This run uses the ASAP7 PDK with modified .lib files. The gates' delay, capacitance and power values were changed, so the results differ from those of the original ASAP7. The other PDK files (.lef, .gds, wire RC) are unchanged.

**config.mk**
```make
export PLATFORM = asap7
export DESIGN_NAME = mc_controller
export DESIGN_NICKNAME = d
export VERILOG_FILES = /design/src/rtl/mc_controller.sv
export SDC_FILE = /design/constraint.sdc
export NUM_CORES = 1
export LEC_CHECK = 0
export ABC_AREA = 1
export BC_NLDM_LIB_FILES = /design/modified/asap7sc7p5t_AO_RVT_FF_nldm_211120.lib /design/modified/asap7sc7p5t_INVBUF_RVT_FF_nldm_220122.lib /design/modified/asap7sc7p5t_OA_RVT_FF_nldm_211120.lib /design/modified/asap7sc7p5t_SIMPLE_RVT_FF_nldm_211120.lib /design/modified/asap7sc7p5t_SEQ_RVT_FF_nldm_220123.lib
export BUFFER_PORTS_ARGS = -buffer_cell BUFx4_ASAP7_75t_R
export CAP_MARGIN = 25
export CORE_MARGIN = 2
export CORE_UTILIZATION = 25
export CORNER = BC
export CTS_BUF_LIST = BUFx2_ASAP7_75t_R BUFx4_ASAP7_75t_R BUFx8_ASAP7_75t_R
export CTS_CLUSTER_DIAMETER = 25
export CTS_CLUSTER_SIZE = 25
export DETAILED_ROUTE_END_ITERATION = 6
export SYNTH_ARGS = -nofsm -noshare
export SYNTH_HDL_FRONTEND = slang
export SYNTH_SLANG_ARGS = --single-unit
```
**constraint.sdc**
```tcl
# times in ps, capacitances in fF
create_clock -name clk -period 220 [get_ports clk]
set_input_delay 11 -clock clk [delete_from_list [all_inputs] [get_ports clk]]
set_output_delay 11 -clock clk [all_outputs]
set_load 1 [all_outputs]
```
**src/rtl/mc_controller.sv**
```systemverilog
// rtl/mc_controller.sv - multi-cycle control FSM for an RV32 subset; MC_PERF_CNT_EN enables the instret counter
module mc_controller (
  input  logic        clk,
  input  logic        rst_n,
  input  logic [6:0]  opcode,
  input  logic [2:0]  funct3,
  input  logic [6:0]  funct7,
  input  logic        alu_zero,
  input  logic        imem_ready,
  input  logic        dmem_ready,
  output logic        imem_req,
  output logic        ir_we,
  output logic        pc_we,
  output logic        pc_sel,
  output logic        reg_write,
  output logic        alu_src,
  output logic [2:0]  alu_ctrl,
  output logic        dmem_req,
  output logic        dmem_we,
  output logic        wb_sel,
  output logic        illegal,
  output logic [2:0]  state,
  output logic [31:0] instret
);

  typedef enum logic [2:0] {
    S_FETCH  = 3'b000,
    S_DECODE = 3'b001,
    S_EXEC   = 3'b010,
    S_MEM    = 3'b011,
    S_WB     = 3'b100,
    S_TRAP   = 3'b101
  } state_e;

  typedef enum logic [2:0] {C_R, C_I, C_LW, C_SW, C_BEQ} cls_e;

  localparam logic [2:0] ALU_ADD = 3'b000;
  localparam logic [2:0] ALU_SUB = 3'b001;
  localparam logic [2:0] ALU_AND = 3'b010;
  localparam logic [2:0] ALU_OR  = 3'b011;
  localparam logic [2:0] ALU_XOR = 3'b100;
  localparam logic [2:0] ALU_SLT = 3'b101;

  localparam logic [6:0] OP_R   = 7'b0110011;
  localparam logic [6:0] OP_I   = 7'b0010011;
  localparam logic [6:0] OP_LW  = 7'b0000011;
  localparam logic [6:0] OP_SW  = 7'b0100011;
  localparam logic [6:0] OP_BEQ = 7'b1100011;

  state_e     state_q;
  cls_e       cls_q;
  logic [2:0] op_q;
  logic       illegal_q;
  // Low through reset and until the first edge after release, so fetch
  // requests start only on that edge.
  logic       run_q;

  logic       f3_ok;
  logic [2:0] f3_op;
  logic       dec_legal;
  cls_e       dec_cls;
  logic [2:0] dec_op;

  // Map funct3 to the ALU op shared by the R and I formats.
  always_comb begin
    f3_ok = 1'b1;
    f3_op = ALU_ADD;
    case (funct3)
      3'b000:  f3_op = ALU_ADD;
      3'b111:  f3_op = ALU_AND;
      3'b110:  f3_op = ALU_OR;
      3'b100:  f3_op = ALU_XOR;
      3'b010:  f3_op = ALU_SLT;
      default: f3_ok = 1'b0;
    endcase
  end

  // Classify the instruction register contents; anything unmatched is illegal.
  always_comb begin
    dec_legal = 1'b0;
    dec_cls   = C_R;
    dec_op    = ALU_ADD;
    case (opcode)
      OP_R: begin
        dec_cls = C_R;
        if (funct7 == 7'b0000000 && f3_ok) begin
          dec_legal = 1'b1;
          dec_op    = f3_op;
        end else if (funct7 == 7'b0100000 && funct3 == 3'b000) begin
          dec_legal = 1'b1;
          dec_op    = ALU_SUB;
        end
      end
      OP_I: begin
        dec_cls   = C_I;
        dec_legal = f3_ok;
        dec_op    = f3_op;
      end
      OP_LW: begin
        dec_cls   = C_LW;
        dec_legal = (funct3 == 3'b010);
      end
      OP_SW: begin
        dec_cls   = C_SW;
        dec_legal = (funct3 == 3'b010);
      end
      OP_BEQ: begin
        dec_cls   = C_BEQ;
        dec_legal = (funct3 == 3'b000);
        dec_op    = ALU_SUB;
      end
      default: ;
    endcase
  end

  // Main sequencer: state, registered class and sticky illegal flag.
  always_ff @(posedge clk or negedge rst_n) begin
    if (!rst_n) begin
      state_q   <= S_FETCH;
      cls_q     <= C_R;
      op_q      <= ALU_ADD;
      illegal_q <= 1'b0;
      run_q     <= 1'b0;
    end else begin
      run_q <= 1'b1;
      case (state_q)
        S_FETCH: if (run_q && imem_ready) state_q <= S_DECODE;
        S_DECODE: begin
          cls_q <= dec_cls;
          op_q  <= dec_op;
          if (dec_legal) begin
            state_q <= S_EXEC;
          end else begin
            state_q   <= S_TRAP;
            illegal_q <= 1'b1;
          end
        end
        S_EXEC: begin
          case (cls_q)
            C_R, C_I:   state_q <= S_WB;
            C_LW, C_SW: state_q <= S_MEM;
            default:    state_q <= S_FETCH;
          endcase
        end
        S_MEM: if (dmem_ready) state_q <= (cls_q == C_LW) ? S_WB : S_FETCH;
        S_WB:   state_q <= S_FETCH;
        S_TRAP: state_q <= S_TRAP;
        default: state_q <= S_FETCH;
      endcase
    end
  end

  // Decode outputs from registered state/class; only the fetch and branch
  // strobes look at live inputs.
  always_comb begin
    imem_req  = 1'b0;
    ir_we     = 1'b0;
    pc_we     = 1'b0;
    pc_sel    = 1'b0;
    reg_write = 1'b0;
    dmem_req  = 1'b0;
    dmem_we   = 1'b0;
    wb_sel    = 1'b0;
    alu_ctrl  = op_q;
    alu_src   = (cls_q == C_I) || (cls_q == C_LW) || (cls_q == C_SW);
    case (state_q)
      S_FETCH: begin
        imem_req = run_q;
        ir_we    = run_q & imem_ready;
        pc_we    = run_q & imem_ready;
      end
      S_EXEC: begin
        if (cls_q == C_BEQ) begin
          pc_sel = 1'b1;
          pc_we  = alu_zero;
        end
      end
      S_MEM: begin
        dmem_req = 1'b1;
        dmem_we  = (cls_q == C_SW);
      end
      S_WB: begin
        reg_write = 1'b1;
        wb_sel    = (cls_q == C_LW);
      end
      default: ;
    endcase
  end

  assign illegal = illegal_q;
  assign state   = state_q;

`ifdef MC_PERF_CNT_EN
  logic        retire;
  logic [31:0] instret_q;

  assign retire = (state_q == S_WB)
               || (state_q == S_EXEC && cls_q == C_BEQ)
               || (state_q == S_MEM && cls_q == C_SW && dmem_ready);

  // Retired-instruction counter; wraps naturally at 32 bits.
  always_ff @(posedge clk or negedge rst_n) begin
    if (!rst_n) begin
      instret_q <= 32'd0;
    end else if (retire) begin
      instret_q <= instret_q + 32'd1;
    end
  end

  assign instret = instret_q;
`else
  assign instret = 32'd0;
`endif

endmodule

```
**asap7_excerpts/config.mk**
```make
# Some lines of asap7/config.mk
# The design's config.mk overrides what is set with ?=.
export DONT_USE_CELLS          = *x1p*_ASAP7* *xp*_ASAP7*
export DONT_USE_CELLS          += SDF* ICG*
export IO_PLACER_H             ?= M4
export IO_PLACER_V             ?= M5
export MIN_ROUTING_LAYER       ?= M2
export MIN_CLK_ROUTING_LAYER   ?= M4
export MAX_ROUTING_LAYER       ?= M7
```
**asap7_excerpts/tech.lef**
```lef
# Some lines of asap7/lef/asap7_tech_1x_201209.lef
LAYER M1
  TYPE ROUTING ;
  DIRECTION VERTICAL ;
  PITCH 0.036 ;
  WIDTH 0.018 ;
END M1
LAYER M2
  TYPE ROUTING ;
  DIRECTION HORIZONTAL ;
  WIDTH 0.018 ;
  PITCH 0.045 0.036 ;
END M2
LAYER M3
  TYPE ROUTING ;
  DIRECTION VERTICAL ;
  PITCH 0.036 ;
  WIDTH 0.018 ;
END M3
LAYER M4
  TYPE ROUTING ;
  DIRECTION HORIZONTAL ;
  PITCH 0.048 ;
  WIDTH 0.024 ;
END M4
LAYER M5
  TYPE ROUTING ;
  DIRECTION VERTICAL ;
  PITCH 0.048 ;
  WIDTH 0.024 ;
END M5
LAYER M6
  TYPE ROUTING ;
  DIRECTION HORIZONTAL ;
  PITCH 0.064 ;
  WIDTH 0.032 ;
END M6
LAYER M7
  TYPE ROUTING ;
  DIRECTION VERTICAL ;
  PITCH 0.064 ;
  WIDTH 0.032 ;
  TYPE ROUTING ;
  DIRECTION VERTICAL ;
END M7
# Some lines of asap7/lef/asap7sc7p5t_28_R_1x_220121a.lef
SITE asap7sc7p5t
  CLASS CORE ;
  SIZE 0.054 BY 0.270 ;
END asap7sc7p5t
```
**asap7_excerpts/setRC.tcl**
```tcl
# Some lines of asap7/setRC.tcl
# Resistance in kohm and capacitance in fF, per um of wire. Final timing uses extracted values instead.
set_layer_rc -layer M2 -resistance 4.62311E-02 -capacitance 1.84542E-01
set_layer_rc -layer M3 -resistance 3.63251E-02 -capacitance 1.53955E-01
set_layer_rc -layer M4 -resistance 2.03083E-02 -capacitance 1.89434E-01
set_layer_rc -layer M5 -resistance 1.93005E-02 -capacitance 1.71593E-01
set_layer_rc -layer M6 -resistance 1.18619E-02 -capacitance 1.76146E-01
set_layer_rc -layer M7 -resistance 1.25311E-02 -capacitance 1.47030E-01
set_wire_rc -signal -resistance 3.23151E-02 -capacitance 1.73323E-01
set_wire_rc -clock -resistance 5.13971E-02 -capacitance 1.44549E-01
```
**asap7_excerpts/modified/cells.lib**
```liberty
/* Modified .lib (not the original ASAP7 values) */
/* An excerpt, not the whole library; the values are the modified ones that the flow read. Cells:
   for some kinds of gate, the type with the most total area after synthesis (run 1). It also covers
   part of the worst setup path after synthesis (run 1). Delay tables are given for some arcs of
   that path, cut to the rows and columns near its slews and loads. Where several tables fit an
   arc's edges, the slowest sets its delay; tables that set no delay on this path are left out. The
   other tables are samples, cut to their first index points. Units and nominal conditions, the same
   in each file, are given once. Other cells, attributes and tables are omitted. */
/* /design/modified/asap7sc7p5t_AO_RVT_FF_nldm_211120.lib (modified) */
library (asap7sc7p5t_AO_RVT_FF_nldm_211120) {
  delay_model : table_lookup;
  capacitive_load_unit (1,ff);
  leakage_power_unit : "1pW";
  time_unit : "1ps";
  voltage_unit : "1V";
  nom_voltage : 0.77;
  lu_table_template (delay_template_7x7_x1) {
    variable_1 : input_net_transition;
    variable_2 : total_output_net_capacitance;
  }
  cell (AO21x1_ASAP7_75t_R) {
    area : 0.08748;
    leakage_power () {
      value : 72.1733;
    }
    pin (Y) {
      direction : output;
      function : "(A1 * A2) + (B)";
    }
    pin (A1) {
      direction : input;
      capacitance : 0.427806;
    }
    pin (A2) {
      direction : input;
      capacitance : 0.437579;
    }
    pin (B) {
      direction : input;
      capacitance : 0.437779;
    }
  }
  cell (AOI21x1_ASAP7_75t_R) {
    area : 0.11664;
    pin (Y) {
      direction : output;
      function : "(!A1 * !B) + (!A2 * !B)";
      timing () {
        related_pin : "B";
        timing_sense : negative_unate;
        timing_type : combinational;
        when : "(A1 * !A2)";
        cell_fall (delay_template_7x7_x1) {
          index_1 ("10, 20, 40");
          index_2 ("1.44, 2.88");
          values ( \
            "7.63473, 10.1429", \
            "9.67589, 12.8461", \
            "12.3681, 16.6102" \
          );
        }
      }
    }
    pin (A1) {
      direction : input;
      capacitance : 0.855455;
    }
    pin (A2) {
      direction : input;
      capacitance : 0.751941;
    }
    pin (B) {
      direction : input;
      capacitance : 0.856718;
    }
  }
}
/* /design/modified/asap7sc7p5t_INVBUF_RVT_FF_nldm_220122.lib (modified) */
library (asap7sc7p5t_INVBUF_RVT_FF_nldm_211120) {
  lu_table_template (delay_template_7x7_x1) {
    variable_1 : input_net_transition;
    variable_2 : total_output_net_capacitance;
  }
  power_lut_template (power_template_7x7_x1) {
    variable_1 : input_transition_time;
    variable_2 : total_output_net_capacitance;
  }
  cell (BUFx2_ASAP7_75t_R) {
    area : 0.0729;
    leakage_power () {
      value : 61.7548;
    }
    pin (Y) {
      direction : output;
      function : "A";
      internal_power () {
        related_pin : "A";
        rise_power (power_template_7x7_x1) {
          index_1 ("5, 10");
          index_2 ("1.44, 2.88, 5.76");
          values ( \
            "0.292899, 0.306266, 0.320453", \
            "0.284132, 0.295771, 0.309277" \
          );
        }
      }
    }
    pin (A) {
      direction : input;
      capacitance : 0.55396;
    }
  }
  cell (BUFx6f_ASAP7_75t_R) {
    area : 0.1458;
    pin (Y) {
      direction : output;
      function : "A";
      timing () {
        related_pin : "A";
        timing_sense : positive_unate;
        timing_type : combinational;
        cell_rise (delay_template_7x7_x1) {
          index_1 ("10, 20");
          index_2 ("2.88, 5.76");
          values ( \
            "13.393, 15.1676", \
            "16.0549, 17.8501" \
          );
        }
      }
    }
    pin (A) {
      direction : input;
      capacitance : 1.27983;
    }
  }
  cell (INVx1_ASAP7_75t_R) {
    area : 0.04374;
    leakage_power () {
      value : 31.9639;
    }
    pin (Y) {
      direction : output;
      function : "!A";
    }
    pin (A) {
      direction : input;
      capacitance : 0.478601;
    }
  }
  cell (INVx5_ASAP7_75t_R) {
    area : 0.10206;
    pin (Y) {
      direction : output;
      function : "!A";
      timing () {
        related_pin : "A";
        timing_sense : negative_unate;
        timing_type : combinational;
        cell_rise (delay_template_7x7_x1) {
          index_1 ("10, 20, 40, 80");
          index_2 ("2.88, 5.76, 11.52");
          values ( \
            "7.91371, 10.5245, 14.7103", \
            "10.3254, 13.7994, 19.1106", \
            "13.6659, 18.2455, 25.4466", \
            "18.3936, 24.4364, 34.2107" \
          );
        }
      }
    }
    pin (A) {
      direction : input;
      capacitance : 2.25989;
    }
  }
}
/* /design/modified/asap7sc7p5t_OA_RVT_FF_nldm_211120.lib (modified) */
library (asap7sc7p5t_OA_RVT_FF_nldm_211120) {
  lu_table_template (delay_template_7x7_x1) {
    variable_1 : input_net_transition;
    variable_2 : total_output_net_capacitance;
  }
  cell (OAI21x1_ASAP7_75t_R) {
    area : 0.11664;
    leakage_power () {
      value : 56.7763;
    }
    pin (Y) {
      direction : output;
      function : "(!A1 * !A2) + (!B)";
      timing () {
        related_pin : "A1";
        timing_sense : negative_unate;
        timing_type : combinational;
        cell_rise (delay_template_7x7_x1) {
          index_1 ("5, 10");
          index_2 ("0.72, 1.44");
          values ( \
            "7.16665, 8.96764", \
            "8.58175, 10.3545" \
          );
        }
      }
    }
    pin (A1) {
      direction : input;
      capacitance : 0.904623;
    }
    pin (A2) {
      direction : input;
      capacitance : 0.787612;
    }
    pin (B) {
      direction : input;
      capacitance : 1.00659;
    }
  }
}
/* /design/modified/asap7sc7p5t_SIMPLE_RVT_FF_nldm_211120.lib (modified) */
library (asap7sc7p5t_SIMPLE_RVT_FF_nldm_250407) {
  lu_table_template (delay_template_7x7) {
    variable_1 : input_net_transition;
    variable_2 : total_output_net_capacitance;
  }
  power_lut_template (power_template_7x7) {
    variable_1 : input_transition_time;
    variable_2 : total_output_net_capacitance;
  }
  cell (AND2x2_ASAP7_75t_R) {
    area : 0.08748;
    cell_leakage_power : 43.867;
    leakage_power () {
      value : 43.867;
    }
    pin (Y) {
      direction : output;
      function : "(A * B)";
    }
    pin (A) {
      direction : input;
      capacitance : 0.537251;
    }
    pin (B) {
      direction : input;
      capacitance : 0.54816;
    }
  }
  cell (AND3x1_ASAP7_75t_R) {
    area : 0.08748;
    pin (Y) {
      direction : output;
      function : "(A * B * C)";
      timing () {
        related_pin : "A";
        timing_sense : positive_unate;
        timing_type : combinational;
        cell_rise (delay_template_7x7) {
          index_1 ("5, 10");
          index_2 ("0.72, 1.44");
          values ( \
            "14.5913, 16.9628", \
            "15.7546, 18.1128" \
          );
        }
      }
    }
    pin (A) {
      direction : input;
      capacitance : 0.620656;
    }
    pin (B) {
      direction : input;
      capacitance : 0.581825;
    }
    pin (C) {
      direction : input;
      capacitance : 0.613146;
    }
  }
  cell (NAND2x1_ASAP7_75t_R) {
    area : 0.08748;
    cell_leakage_power : 48.9253;
    leakage_power () {
      value : 48.9253;
    }
    pin (Y) {
      direction : output;
      function : "(!A) + (!B)";
      timing () {
        related_pin : "B";
        timing_sense : negative_unate;
        timing_type : combinational;
        cell_rise (delay_template_7x7) {
          index_1 ("5, 10");
          index_2 ("0.72, 1.44");
          values ( \
            "6.91487, 9.22642", \
            "8.6623, 11.0072" \
          );
        }
      }
    }
    pin (A) {
      direction : input;
      capacitance : 0.852394;
    }
    pin (B) {
      direction : input;
      capacitance : 0.853634;
    }
  }
  cell (NOR2x1_ASAP7_75t_R) {
    area : 0.08748;
    cell_leakage_power : 26.6063;
    leakage_power () {
      value : 26.6063;
    }
    pin (Y) {
      direction : output;
      function : "(!A * !B)";
      timing () {
        related_pin : "B";
        timing_sense : negative_unate;
        timing_type : combinational;
        cell_fall (delay_template_7x7) {
          index_1 ("5, 10, 20");
          index_2 ("0.72, 1.44");
          values ( \
            "5.13049, 6.7533", \
            "6.31343, 8.07436", \
            "7.84116, 10.1696" \
          );
        }
      }
      internal_power () {
        related_pin : "B";
        rise_power (power_template_7x7) {
          index_1 ("5, 10, 20");
          index_2 ("0.72, 1.44");
          values ( \
            "0.804232, 0.822818", \
            "0.783568, 0.798981", \
            "0.779917, 0.787737" \
          );
        }
      }
    }
    pin (A) {
      direction : input;
      capacitance : 0.827974;
    }
    pin (B) {
      direction : input;
      capacitance : 0.839184;
    }
  }
  cell (OR3x1_ASAP7_75t_R) {
    area : 0.08748;
    cell_leakage_power : 69.8944;
    leakage_power () {
      value : 69.8944;
    }
    pin (Y) {
      direction : output;
      function : "(A) + (B) + (C)";
      timing () {
        related_pin : "A";
        timing_sense : positive_unate;
        timing_type : combinational;
        cell_rise (delay_template_7x7) {
          index_1 ("5, 10, 20");
          index_2 ("0.72, 1.44, 2.88");
          values ( \
            "8.4877, 10.2562, 13.5709", \
            "9.68337, 11.4541, 14.7752", \
            "11.3166, 13.1128, 16.4794" \
          );
        }
      }
    }
    pin (A) {
      direction : input;
      capacitance : 0.490271;
    }
    pin (B) {
      direction : input;
      capacitance : 0.45989;
    }
    pin (C) {
      direction : input;
      capacitance : 0.484701;
    }
  }
  cell (TIEHIx1_ASAP7_75t_R) {
    area : 0.04374;
    cell_leakage_power : 0.501611;
    leakage_power () {
      value : 0.501611;
    }
    pin (H) {
      direction : output;
      function : "1";
    }
  }
}
/* /design/modified/asap7sc7p5t_SEQ_RVT_FF_nldm_220123.lib (modified) */
library (asap7sc7p5t_SEQ_RVT_FF_nldm_220123) {
  lu_table_template (delay_template_7x7) {
    variable_1 : input_net_transition;
    variable_2 : total_output_net_capacitance;
  }
  power_lut_template (passive_power_template_7x1) {
    variable_1 : input_transition_time;
  }
  cell (DFFASRHQNx1_ASAP7_75t_R) {
    area : 0.37908;
    leakage_power () {
      value : 146.817;
    }
    pin (QN) {
      direction : output;
      function : "IQN";
      timing () {
        related_pin : "CLK";
        timing_sense : non_unate;
        timing_type : rising_edge;
        cell_fall (delay_template_7x7) {
          index_1 ("5, 10");
          index_2 ("2.88, 5.76, 11.52");
          values ( \
            "53.3025, 64.2845, 81.9953", \
            "55.0557, 66.0344, 83.7445" \
          );
        }
      }
    }
    pin (CLK) {
      direction : input;
      capacitance : 0.4629;
      internal_power () {
        when : "(!D * !RESETN * !SETN * !QN)";
        rise_power (passive_power_template_7x1) {
          index_1 ("5, 10, 20");
          values ( \
            "0.31443, 0.30988, 0.305474" \
          );
        }
      }
    }
    pin (D) {
      direction : input;
      capacitance : 0.573555;
    }
    pin (RESETN) {
      direction : input;
      capacitance : 0.738676;
    }
    pin (SETN) {
      direction : input;
      capacitance : 1.0713;
    }
    ff (IQN,IQNN) {
      clear : "!SETN";
      clocked_on : "CLK";
      next_state : "!D";
      preset : "!RESETN";
    }
  }
}
```
(results with the modified .lib)
Use of the excerpt's cells after synthesis (run 1)
{"lib_cell": "DFFASRHQNx1", "n": 11, "area_um2": 4.170}
{"lib_cell": "BUFx2", "n": 33, "area_um2": 2.406}
{"lib_cell": "NOR2x1", "n": 17, "area_um2": 1.487}
{"lib_cell": "NAND2x1", "n": 10, "area_um2": 0.875}
{"lib_cell": "AND2x2", "n": 9, "area_um2": 0.787}
{"lib_cell": "AND3x1", "n": 9, "area_um2": 0.787}
{"lib_cell": "INVx1", "n": 18, "area_um2": 0.787}
{"lib_cell": "AO21x1", "n": 6, "area_um2": 0.525}
{"lib_cell": "AOI21x1", "n": 4, "area_um2": 0.467}
{"lib_cell": "OAI21x1", "n": 4, "area_um2": 0.467}
{"lib_cell": "OR3x1", "n": 4, "area_um2": 0.350}
{"lib_cell": "BUFx6f", "n": 2, "area_um2": 0.292}
{"lib_cell": "INVx5", "n": 2, "area_um2": 0.204}
{"lib_cell": "TIEHIx1", "n": 1, "area_um2": 0.044}
{"lib_cell": "other types (13)", "n": 22, "area_um2": 2.756}
{"lib_cell": "total", "n": 152, "area_um2": 16.402}

Slew, load and delay along the worst setup path after synthesis (run 1)
OpenSTA, ideal clock, no wires.
{"block": "synth_path_start", "path_kind": "reg2reg", "launch_clk_at_ps": 0.0}
{"lib_cell": "DFFASRHQNx1", "pins": "CLK to QN", "edge_in_out": "rise to fall", "in_slew_ps": 0.0, "fanout": 5, "load_cap_fF": 4.41, "cell_delay_ps": 57.4}
{"lib_cell": "INVx5", "pins": "A to Y", "edge_in_out": "fall to rise", "in_slew_ps": 38.9, "fanout": 4, "load_cap_fF": 2.58, "cell_delay_ps": 13.0}
{"lib_cell": "AND3x1", "pins": "B to Y", "edge_in_out": "rise to rise", "in_slew_ps": 15.4, "fanout": 1, "load_cap_fF": 1.28, "cell_delay_ps": 18.9}
{"lib_cell": "BUFx6f", "pins": "A to Y", "edge_in_out": "rise to rise", "in_slew_ps": 11.8, "fanout": 5, "load_cap_fF": 3.21, "cell_delay_ps": 14.1}
{"lib_cell": "AND3x1", "pins": "A to Y", "edge_in_out": "rise to rise", "in_slew_ps": 7.0, "fanout": 1, "load_cap_fF": 0.84, "cell_delay_ps": 15.5}
{"lib_cell": "NOR2x1", "pins": "B to Y", "edge_in_out": "rise to fall", "in_slew_ps": 9.3, "fanout": 1, "load_cap_fF": 0.85, "cell_delay_ps": 6.5}
{"lib_cell": "NAND2x1", "pins": "B to Y", "edge_in_out": "fall to rise", "in_slew_ps": 8.2, "fanout": 1, "load_cap_fF": 0.86, "cell_delay_ps": 8.5}
{"lib_cell": "AOI21x1", "pins": "B to Y", "edge_in_out": "rise to fall", "in_slew_ps": 20.2, "fanout": 1, "load_cap_fF": 2.20, "cell_delay_ps": 11.4}
{"lib_cell": "NOR3x2", "pins": "A to Y", "edge_in_out": "fall to rise", "in_slew_ps": 14.8, "fanout": 1, "load_cap_fF": 0.57, "cell_delay_ps": 6.7}
{"block": "synth_path_end", "arrival_ps": 151.8, "required_time_ps": 203.0, "slack_ps": 51.2}

(results with the modified .lib)
==> results.yml, run 1 <==
timing:
  setup_violations: 0
  relSlewSlack: 0.825
  worst_pin_slew_ps: 55.9
  fin_crit_ps: 192
  maxSlewViolCount: 0
  min_period_over_period: 0.873
  rsz0062_at_grt: "false"
  fmax_mhz: 5210
  setup_ws_ps: 27.9
  setup_tns_ps: 0
  finalHoldViolCount: 0
  fin_worst_skew_ps: 2.08
clock_network:
  clock-sinks: 11
  cts_buffers: 3
  h-tree-depth: 1
  cts_setup_buffers: 0
  clk_latency_ps: 30
  cts_tree: "done"
  cts-root-buf: "BUFx2"
  clk_pin_slew_ps: 14
  cts_buffer_depth: 2
synth:
  synth-seq-cells: 11
  synth_fa_ha_area_frac: 0
  synth_cell_types: 27
  synth.largest_area_cell: "DFFASRHQNx1"
  synthXorXnorAreaFrac: 0
  synth-simple-area-share: 0.349
  synthTopCellsByArea: "DFFASRHQNx1 25%, BUFx2 15%, NOR2x1 9.1%"
  synth.avg_cell_area_um2: 0.108
  synth_comb_area_leader: "simple AND/OR/NAND/NOR gates"
  synth_top_area_frac: 0.254
  synth_cells: 152
  synth_area_um2: 16.4
  ys_warn_count: 1
  seq_area_frac_synth: 0.254
  synth_compound_gate_area_share: 0.156
layout:
  drive_above_1_share: 0.317
  area_growth_syn_to_layout_pct: 30.6
  regArea_um2: 4.17
  fillers: 344
  fin_nets: 225
  multi_input_area_um2: 8.28
  layout_common_cells: "37 x BUFx4, 32 x TIELOx1, 19 x INVx1"
  antenna_cells: 0
  final_common_cell: "BUFx4"
power_and_ir_drop:
  p_clk_frac: 0.134
  p_comb_frac: 0.603
  peakVddDrop_v: 0.00301
  power_frac_seq: 0.264
  power_switching_mw: 0.136
  internal_power_mw: 0.227
  p_per_area_nw_per_um2: 17000
  netSwitchingFraction: 0.375
  cellLeakagePower_nw: 7.64
worst_setup_path:
  crit_path_start: "state[1]"
  r2r-start: "state[0]"
  crit_type: "flop to primary output"
  critPathLaunchType: "flop"
  crit_fanout: 5
  crit_required_ps: 209
  arrival_ps: 181
  end_kind: "primary output"
floorplanning:
  fp.dieH_um: 12.1
  start_util: 0.260
  dieArea_um2: 146
  coreArea_um2: 63.0
  die_w_um: 12.1
  ios: 70
  std_cell_rows: 29
routing:
  drtIter0Drc: 27
  detailroute.via_count: 1252
  drc: 0
  wl_m4_um: 59
  drt_pass1_iterations: 2
  m2_length_um: 160
  m3RoutedLength_um: 148
  route.final.wire_length_um: 398
  drtAntennaViolNets: 0
  top_layer_used: "M5"
  wl_per_cell_um: 1.53
  routed_via_density: 4.82
place:
  gp_congestion: 0.541
  dpl.hpwl_um: 367
  portBuffers: 37
  place_ws_ps: 43.2
global_routing:
  gr-total-overflow: 0
  grt_use_total: 0.0317
  grt_max_degree: 12
  grt_pass1_wl_um: 609
  grt_pass1_vias: 1171
hold_path:
  hold_class: "primary input to flop"
  min_from: "funct3[0]"
run:
  drv_cap: 0
run_status:
  outcome: "finished clean"
critical path: stages (launching register included):
cell and delay [ps]:
DFFASRHQNx1 63, INVx5 14, AND3x1 21, AND4x1 22
AO21x1 12, BUFx4 18
worst paths after layout:
path                                     to  slack [ps]  cells past startpoint
worst min-delay path            alu_ctrl[0]           3                      4
worst max register to register     state[1]          38                      6
min in group asynchronous          state[0]           7                      3
worst max-delay path                  pc_we          28                      5
worst min register to register  alu_ctrl[2]          43                      1
max in group asynchronous          state[1]         202                      3
cell type report:
class,instances,share of cell area
Multi-Input combinational cell,81,0.387
Sequential cell,11,0.195
Timing Repair Buffer,39,0.183
Tie cell,44,0.0899
Tap cell,58,0.0790
Inverter,23,0.0545
Clock buffer,3,0.0102
Clock inverter,1,0.00204
sequential cells by signal, summed over array words and instances (netlist names):
| register | flops |
|---|---|
| alu_ctrl | 3 |
| state | 3 |
| illegal | 1 |
| cls_q | 3 |
| run_q | 1 |
cell families after synthesis:
kind of cell / after synthesis
other: 2
AND/OR/NAND/NOR: 58
AO/OA/AOI/OAI: 23
flip-flops: 11
buffers and inverters: 58
power by group through the flow:
stage	sequential (mW)	clock, mW	combinational [mW]
2_1_floorplan	0.0941	0	0.173
3_3_place_gp	0.0967	0	0.218
3_5_place_dp	0.0973	0	0.219
4_1_cts	0.0959	0.0494	0.220
5_1_grt	0.0970	0.0522	0.231
6_report	0.0959	0.0485	0.219
per-layer routing:
metal | global-route usage | up-vias
M1 | - | 501
M2 | 0.0663 | 622
M3 | 0.0522 | 96
M4 | 0.0268 | 33
M5 | 0.0124 | 0
M6 | 0 | 0
M7 | 0 | -
synthesized netlist by cell type:
library cell	n
OAI21x1	4
AND3x1	9
TIELOx1	1
BUFx6f	2
NAND3x1	3
OA21x2	4
AND2x2	9
OA211x2	1
AO22x1	1
INVx1	18
AOI21x1	4
OAI22x1	2
AOI22x1	1
NOR3x2	1
AO21x1	6
AND4x1	1
BUFx2	33
DFFASRHQNx1	11
NAND2x2	2
TIEHIx1	1
INVx5	2
OR5x1	1
NOR2x1	17
INVx2	3
NOR3x1	1
OR3x1	4
NAND2x1	10
through the flow:
stage / cells / hold slack, ps / power [mW] / util / cell area, µm²
5_1_grt: 260 / 2.02 / 0.381 / 0.340 / 21.4
2_1_floorplan: 194 / -8.27 / 0.267 / - / 18.2
4_1_cts: 260 / 2.41 / 0.365 / 0.340 / 21.4
3_5_place_dp: 254 / 19.2 / 0.316 / 0.333 / 21.0
6_report: 260 / 2.53 / 0.363 / 0.340 / 21.4
3_3_place_gp: 254 / 19.5 / 0.314 / 0.333 / 21.0
timing repair:
action                    4_1_cts  5_1_grt
hold buffers                    2        0
gates resized for setup         0        0
hold endpoints to repair       11        0
No activity file was read; power rests on OpenSTA's default activity.
==> run 2, diff against run 1 <==
Settings changed: TNS_END_PERCENT set to 100.
Clock period 220 ps to 240 ps, I/O delays scaled along.
(results with the modified .lib)
==> run 2 against run 1 <==
  * Non-clock buffer count did not move
  * Sequential power decreased by 8.6%
  * Cell count unchanged
  * Utilization did not move
  * Sequential share of layout area stayed put
  * First-iteration DRC count is 22% higher
  * Setup slack better by 18 ps
  * Sequential cell count is the same
  * Power fell by 8.1%
  * Global-route usage hardly changed
==> results.yml, run 2 (synthesis gave the netlist of run 1 again) <==
global_routing:
  grt_pass1_vias: 1170
  grt_use_total: 0.0321
  grt_max_degree: 12
  gr-total-overflow: 0
  grt_pass1_wl_um: 610
power_and_ir_drop:
  p_per_area_nw_per_um2: 15600
  cellLeakagePower_nw: 7.64
  peakVddDrop_v: 0.00308
  power.total_mw: 0.334
timing:
  hold_ws_ps: 2.59
  min_period_over_period: 0.810
  setup_tns_ps: 0
  finalHoldViolCount: 0
  relSlewSlack: 0.826
  fin_worst_skew_ps: 1.96
  fmax_mhz: 5150
  setup_ws_ps: 45.7
  setup_violations: 0
  rsz0062_at_grt: "false"
  worst_pin_slew_ps: 55.7
  maxSlewViolCount: 0
  fin_crit_ps: 194
worst_setup_path:
  ff2ff_setup_slack_ps: 58
  r2r-start: "state[0]"
  critPathLaunchType: "flop"
  rr_worst_depth: 6
  crit_type: "flop to primary output"
  crit_end: "pc_we"
  end_kind: "primary output"
  r2r_end: "state[1]"
  crit_required_ps: 228
  arrival_ps: 182
  crit_fanout: 5
  crit_path_start: "state[1]"
routing:
  routed_via_density: 4.75
  route.final.wire_length_um: 395
  wl_per_cell_um: 1.52
  m2_length_um: 160
  detailroute.via_count: 1235
  drt_pass1_iterations: 4
  drtIter0Drc: 33
  m3RoutedLength_um: 146
  top_layer_used: "M5"
  drtAntennaViolNets: 0
  drc: 0
  wl_m4_um: 57
floorplanning:
  fp.dieH_um: 12.1
  die_w_um: 12.1
  dieArea_um2: 146
  coreArea_um2: 63.0
  std_cell_rows: 29
  ios: 70
  start_util: 0.260
clock_network:
  clock-sinks: 11
  h-tree-depth: 1
  cts_buffer_depth: 2
  cts_setup_buffers: 0
  clk_pin_slew_ps: 15
  cts_buffers: 3
  cts_tree: "done"
  cts-root-buf: "BUFx2"
  clk_latency_ps: 31
place:
  portBuffers: 37
  dpl.hpwl_um: 364
  gp_congestion: 0.540
  dp_cells: 254
  place_ws_ps: 63.1
  placed_cell_area_um2: 21.0
layout:
  antenna_cells: 0
  area_growth_syn_to_layout_pct: 30.6
  utilization: 0.340
  fin_nets: 225
  fin_area_um2: 21.4
  layout_common_cells: "37 x BUFx4, 32 x TIELOx1, 19 x INVx1"
  final_cells: 260
  fillers: 353
  drive_above_1_share: 0.317
  final_common_cell: "BUFx4"
hold_path:
  hold_class: "primary input to flop"
run_status:
  outcome: "finished clean"
run:
  drv_cap: 0
run 2: cell counts in the layout (fill, tap and decap cells not counted):
No cell type changed its count.
run 2: worst min-delay path by stage:
stage          startpoint          end  slack (ps)  cells after the start
4_1_cts         funct3[0]  alu_ctrl[0]           3                      4
5_1_grt         funct3[0]  alu_ctrl[0]           2                      4
2_1_floorplan       rst_n  alu_ctrl[0]          -7                      0
3_3_place_gp        rst_n        run_q          21                      1
6_report        funct3[0]  alu_ctrl[0]           3                      4
3_5_place_dp        rst_n     cls_q[2]          20                      1
run 2: area by class of cell:
cell class | instances | area, µm² | area share
clock inverter | 1 | 0.0437 | 0.00204
tap | 58 | 1.69 | 0.0790
tie | 44 | 1.92 | 0.0899
clock buffer | 3 | 0.219 | 0.0102
inverter | 23 | 1.17 | 0.0545
sequential | 11 | 4.17 | 0.195
multi-input combinational | 81 | 8.28 | 0.387
timing repair buffer | 39 | 3.92 | 0.183
run 2: routing by layer:
metal  GRT usage  up-vias
M1             -      501
M2        0.0691      611
M3        0.0501       88
M4        0.0244       35
M5        0.0163        0
M6             0        0
M7             0        -
run 2: timing repair:
action                    CTS  global route
gates resized for setup     0             0
hold buffers                2             0
hold endpoints to repair   11             0
run 2: critical path, cell delays in order, from the launching register on:
cell and delay (ps):
DFFASRHQNx1 64, INVx5 14, AND3x1 21, AND4x1 22
AO21x1 12, BUFx4 18
run 2: where the power goes:
part	switching, mW	total (mW)	internal (mW)
sequential	0.0179	0.0877	0.0698
combinational	0.0856	0.201	0.115
clock	0.0224	0.0453	0.0229
total	0.126	0.334	0.208
==> run 3, diff against run 2 <==
Clock period 240 ps to 190 ps, I/O delays scaled along.
(results with the modified .lib)
==> run 3 against run 2 <==
  * Routed wire length increased by 3.8%
  * Via count increased by 1.2%
  * Clock skew decreased by 0.37 ps
  * First-iteration DRC count decreased by 30%
  * Clock-buffer cell count unchanged
  * Global-route usage about the same
  * Design area increased by 2.8%
  * Combinational power increased by 47%
  * Die area unchanged
  * Cell count increased by 1.9%
  * Register-to-register slack got worse by 40 ps
  * Sequential share of layout area decreased by 0.53 points
  * Critical endpoint unchanged
==> results.yml, run 3 (synthesis gave the netlist of run 1 again) <==
layout:
  antenna_cells: 0
  layout_common_cells: "37 x BUFx4, 32 x TIELOx1, 19 x INVx1"
  fin_area_um2: 22.0
  fin_nets: 230
  utilization: 0.349
  final_common_cell: "BUFx4"
  drive_above_1_share: 0.338
  final_cells: 265
  area_growth_syn_to_layout_pct: 34.2
  fillers: 344
place:
  placed_cell_area_um2: 21.1
  gp_congestion: 0.532
  dpl.hpwl_um: 371
  dp_cells: 255
  place_ws_ps: 22.4
  portBuffers: 37
floorplanning:
  std_cell_rows: 29
  ios: 70
  dieArea_um2: 146
  start_util: 0.260
  coreArea_um2: 63.0
  fp.dieH_um: 12.1
  die_w_um: 12.1
routing:
  drc: 0
  route.final.wire_length_um: 410
  drt_pass1_iterations: 2
  wl_per_cell_um: 1.55
  drtAntennaViolNets: 0
  drtIter0Drc: 23
  routed_via_density: 4.72
  detailroute.via_count: 1250
power_and_ir_drop:
  cellLeakagePower_nw: 8.04
  peakVddDrop_v: 0.00379
  power.total_mw: 0.453
  p_per_area_nw_per_um2: 20600
worst_setup_path:
  end_kind: "primary output"
  r2r-start: "state[0]"
  crit_required_ps: 181
  crit_cells: 5
  crit_fanout: 4
  rr_worst_depth: 8
  ff2ff_setup_slack_ps: 18
  crit_slowest_cell: "DFFASRHQNx1"
  critPathTopFamily: "flip-flops"
  r2r_end: "state[2]"
  arrival_ps: 173
  crit_type: "flop to primary output"
  crit_buf_inv: 2
  slowest_delay_ps: 60
  crit_chain: "INVx5, AND3x4, AND4x1, AO21x1, BUFx4"
  critPathLaunchType: "flop"
timing:
  setup_ws_ps: 7.10
  setup_tns_ps: 0
  setup_violations: 0
  fin_crit_ps: 183
  rsz0062_at_grt: "false"
  hold_ws_ps: 2.11
  relSlewSlack: 0.882
  finalHoldViolCount: 0
  worst_pin_slew_ps: 37.7
  min_period_over_period: 0.963
  fin_worst_skew_ps: 1.59
  fmax_mhz: 5470
  maxSlewViolCount: 0
global_routing:
  gr-total-overflow: 0
  grt_max_degree: 12
  grt_use_total: 0.0316
  grt_pass1_vias: 1150
  grt_pass1_wl_um: 602
hold_path:
  hold_class: "primary input to flop"
  whs_path_depth: 3
  min_from: "opcode[6]"
  hold_end: "cls_q[0]"
clock_network:
  cts_buffers: 3
  cts-root-buf: "BUFx2"
  clk_latency_ps: 31
  h-tree-depth: 1
  cts_tree: "done"
  clock-sinks: 11
  cts_buffer_depth: 2
  clk_pin_slew_ps: 15
run_status:
  outcome: "finished clean"
run:
  drv_cap: 0
-- run 3: changes by cell type in the layout (fill, tap and decap cells not counted) --
cell    delta
AND3x4     +1
BUFx3      +3
BUFx2      +1
BUFx6f     +1
AND3x1     -1
-- run 3: worst max path at each step --
stage | end | startpoint | slack [ps]
after floorplan | state[2] | state[1] | 21
after global placement | state[2] | state[1] | 25
after detailed placement | state[2] | state[0] | 22
after CTS | wb_sel | state[2] | 2
after global routing | pc_we | state[1] | 0.2
final | pc_we | state[1] | 7
-- run 3: layout make-up --
class,count,area [µm²],area share
timing repair buffer,44,4.40,0.200
tap,58,1.69,0.0768
multi-input combinational,81,8.40,0.381
inverter,23,1.17,0.0530
clock buffer,3,0.219,0.00993
clock inverter,1,0.0437,0.00199
sequential,11,4.17,0.189
tie,44,1.92,0.0874
-- run 3: worst register-to-register path, delay by kind of cell (launching register included) --
| kind | cells | stage delay [ps] |
|---|---|---|
| buffers and inverters | 2 | 30 |
| DFF | 1 | 52 |
| and+or+nand+nor | 5 | 65 |
| AOI/OAI and AO/OA | 1 | 10 |
-- run 3: repair_timing --
item,4_1_cts,5_1_grt
hold buffers,3,0
setup endpoints to repair,1,2
pin swaps,0,0
setup buffers,1,2
gates resized for setup,0,1
endpoints found under the hold margin,12,0
-- run 3: layer usage --
metal,wire (µm),global-route usage
M3,155,0.0497
M2,165,0.0693
M7,0,0
M6,0,0
M5,29,0.0132
M4,60,0.0250
-- run 3: power by group --
group	total (mW)	switching, mW	leakage [nW]	internal (mW)
sequential	0.101	0.0125	0.932	0.0881
clock	0.0563	0.0273	0.109	0.0289
combinational	0.296	0.127	7.00	0.169
total	0.453	0.167	8.04	0.286
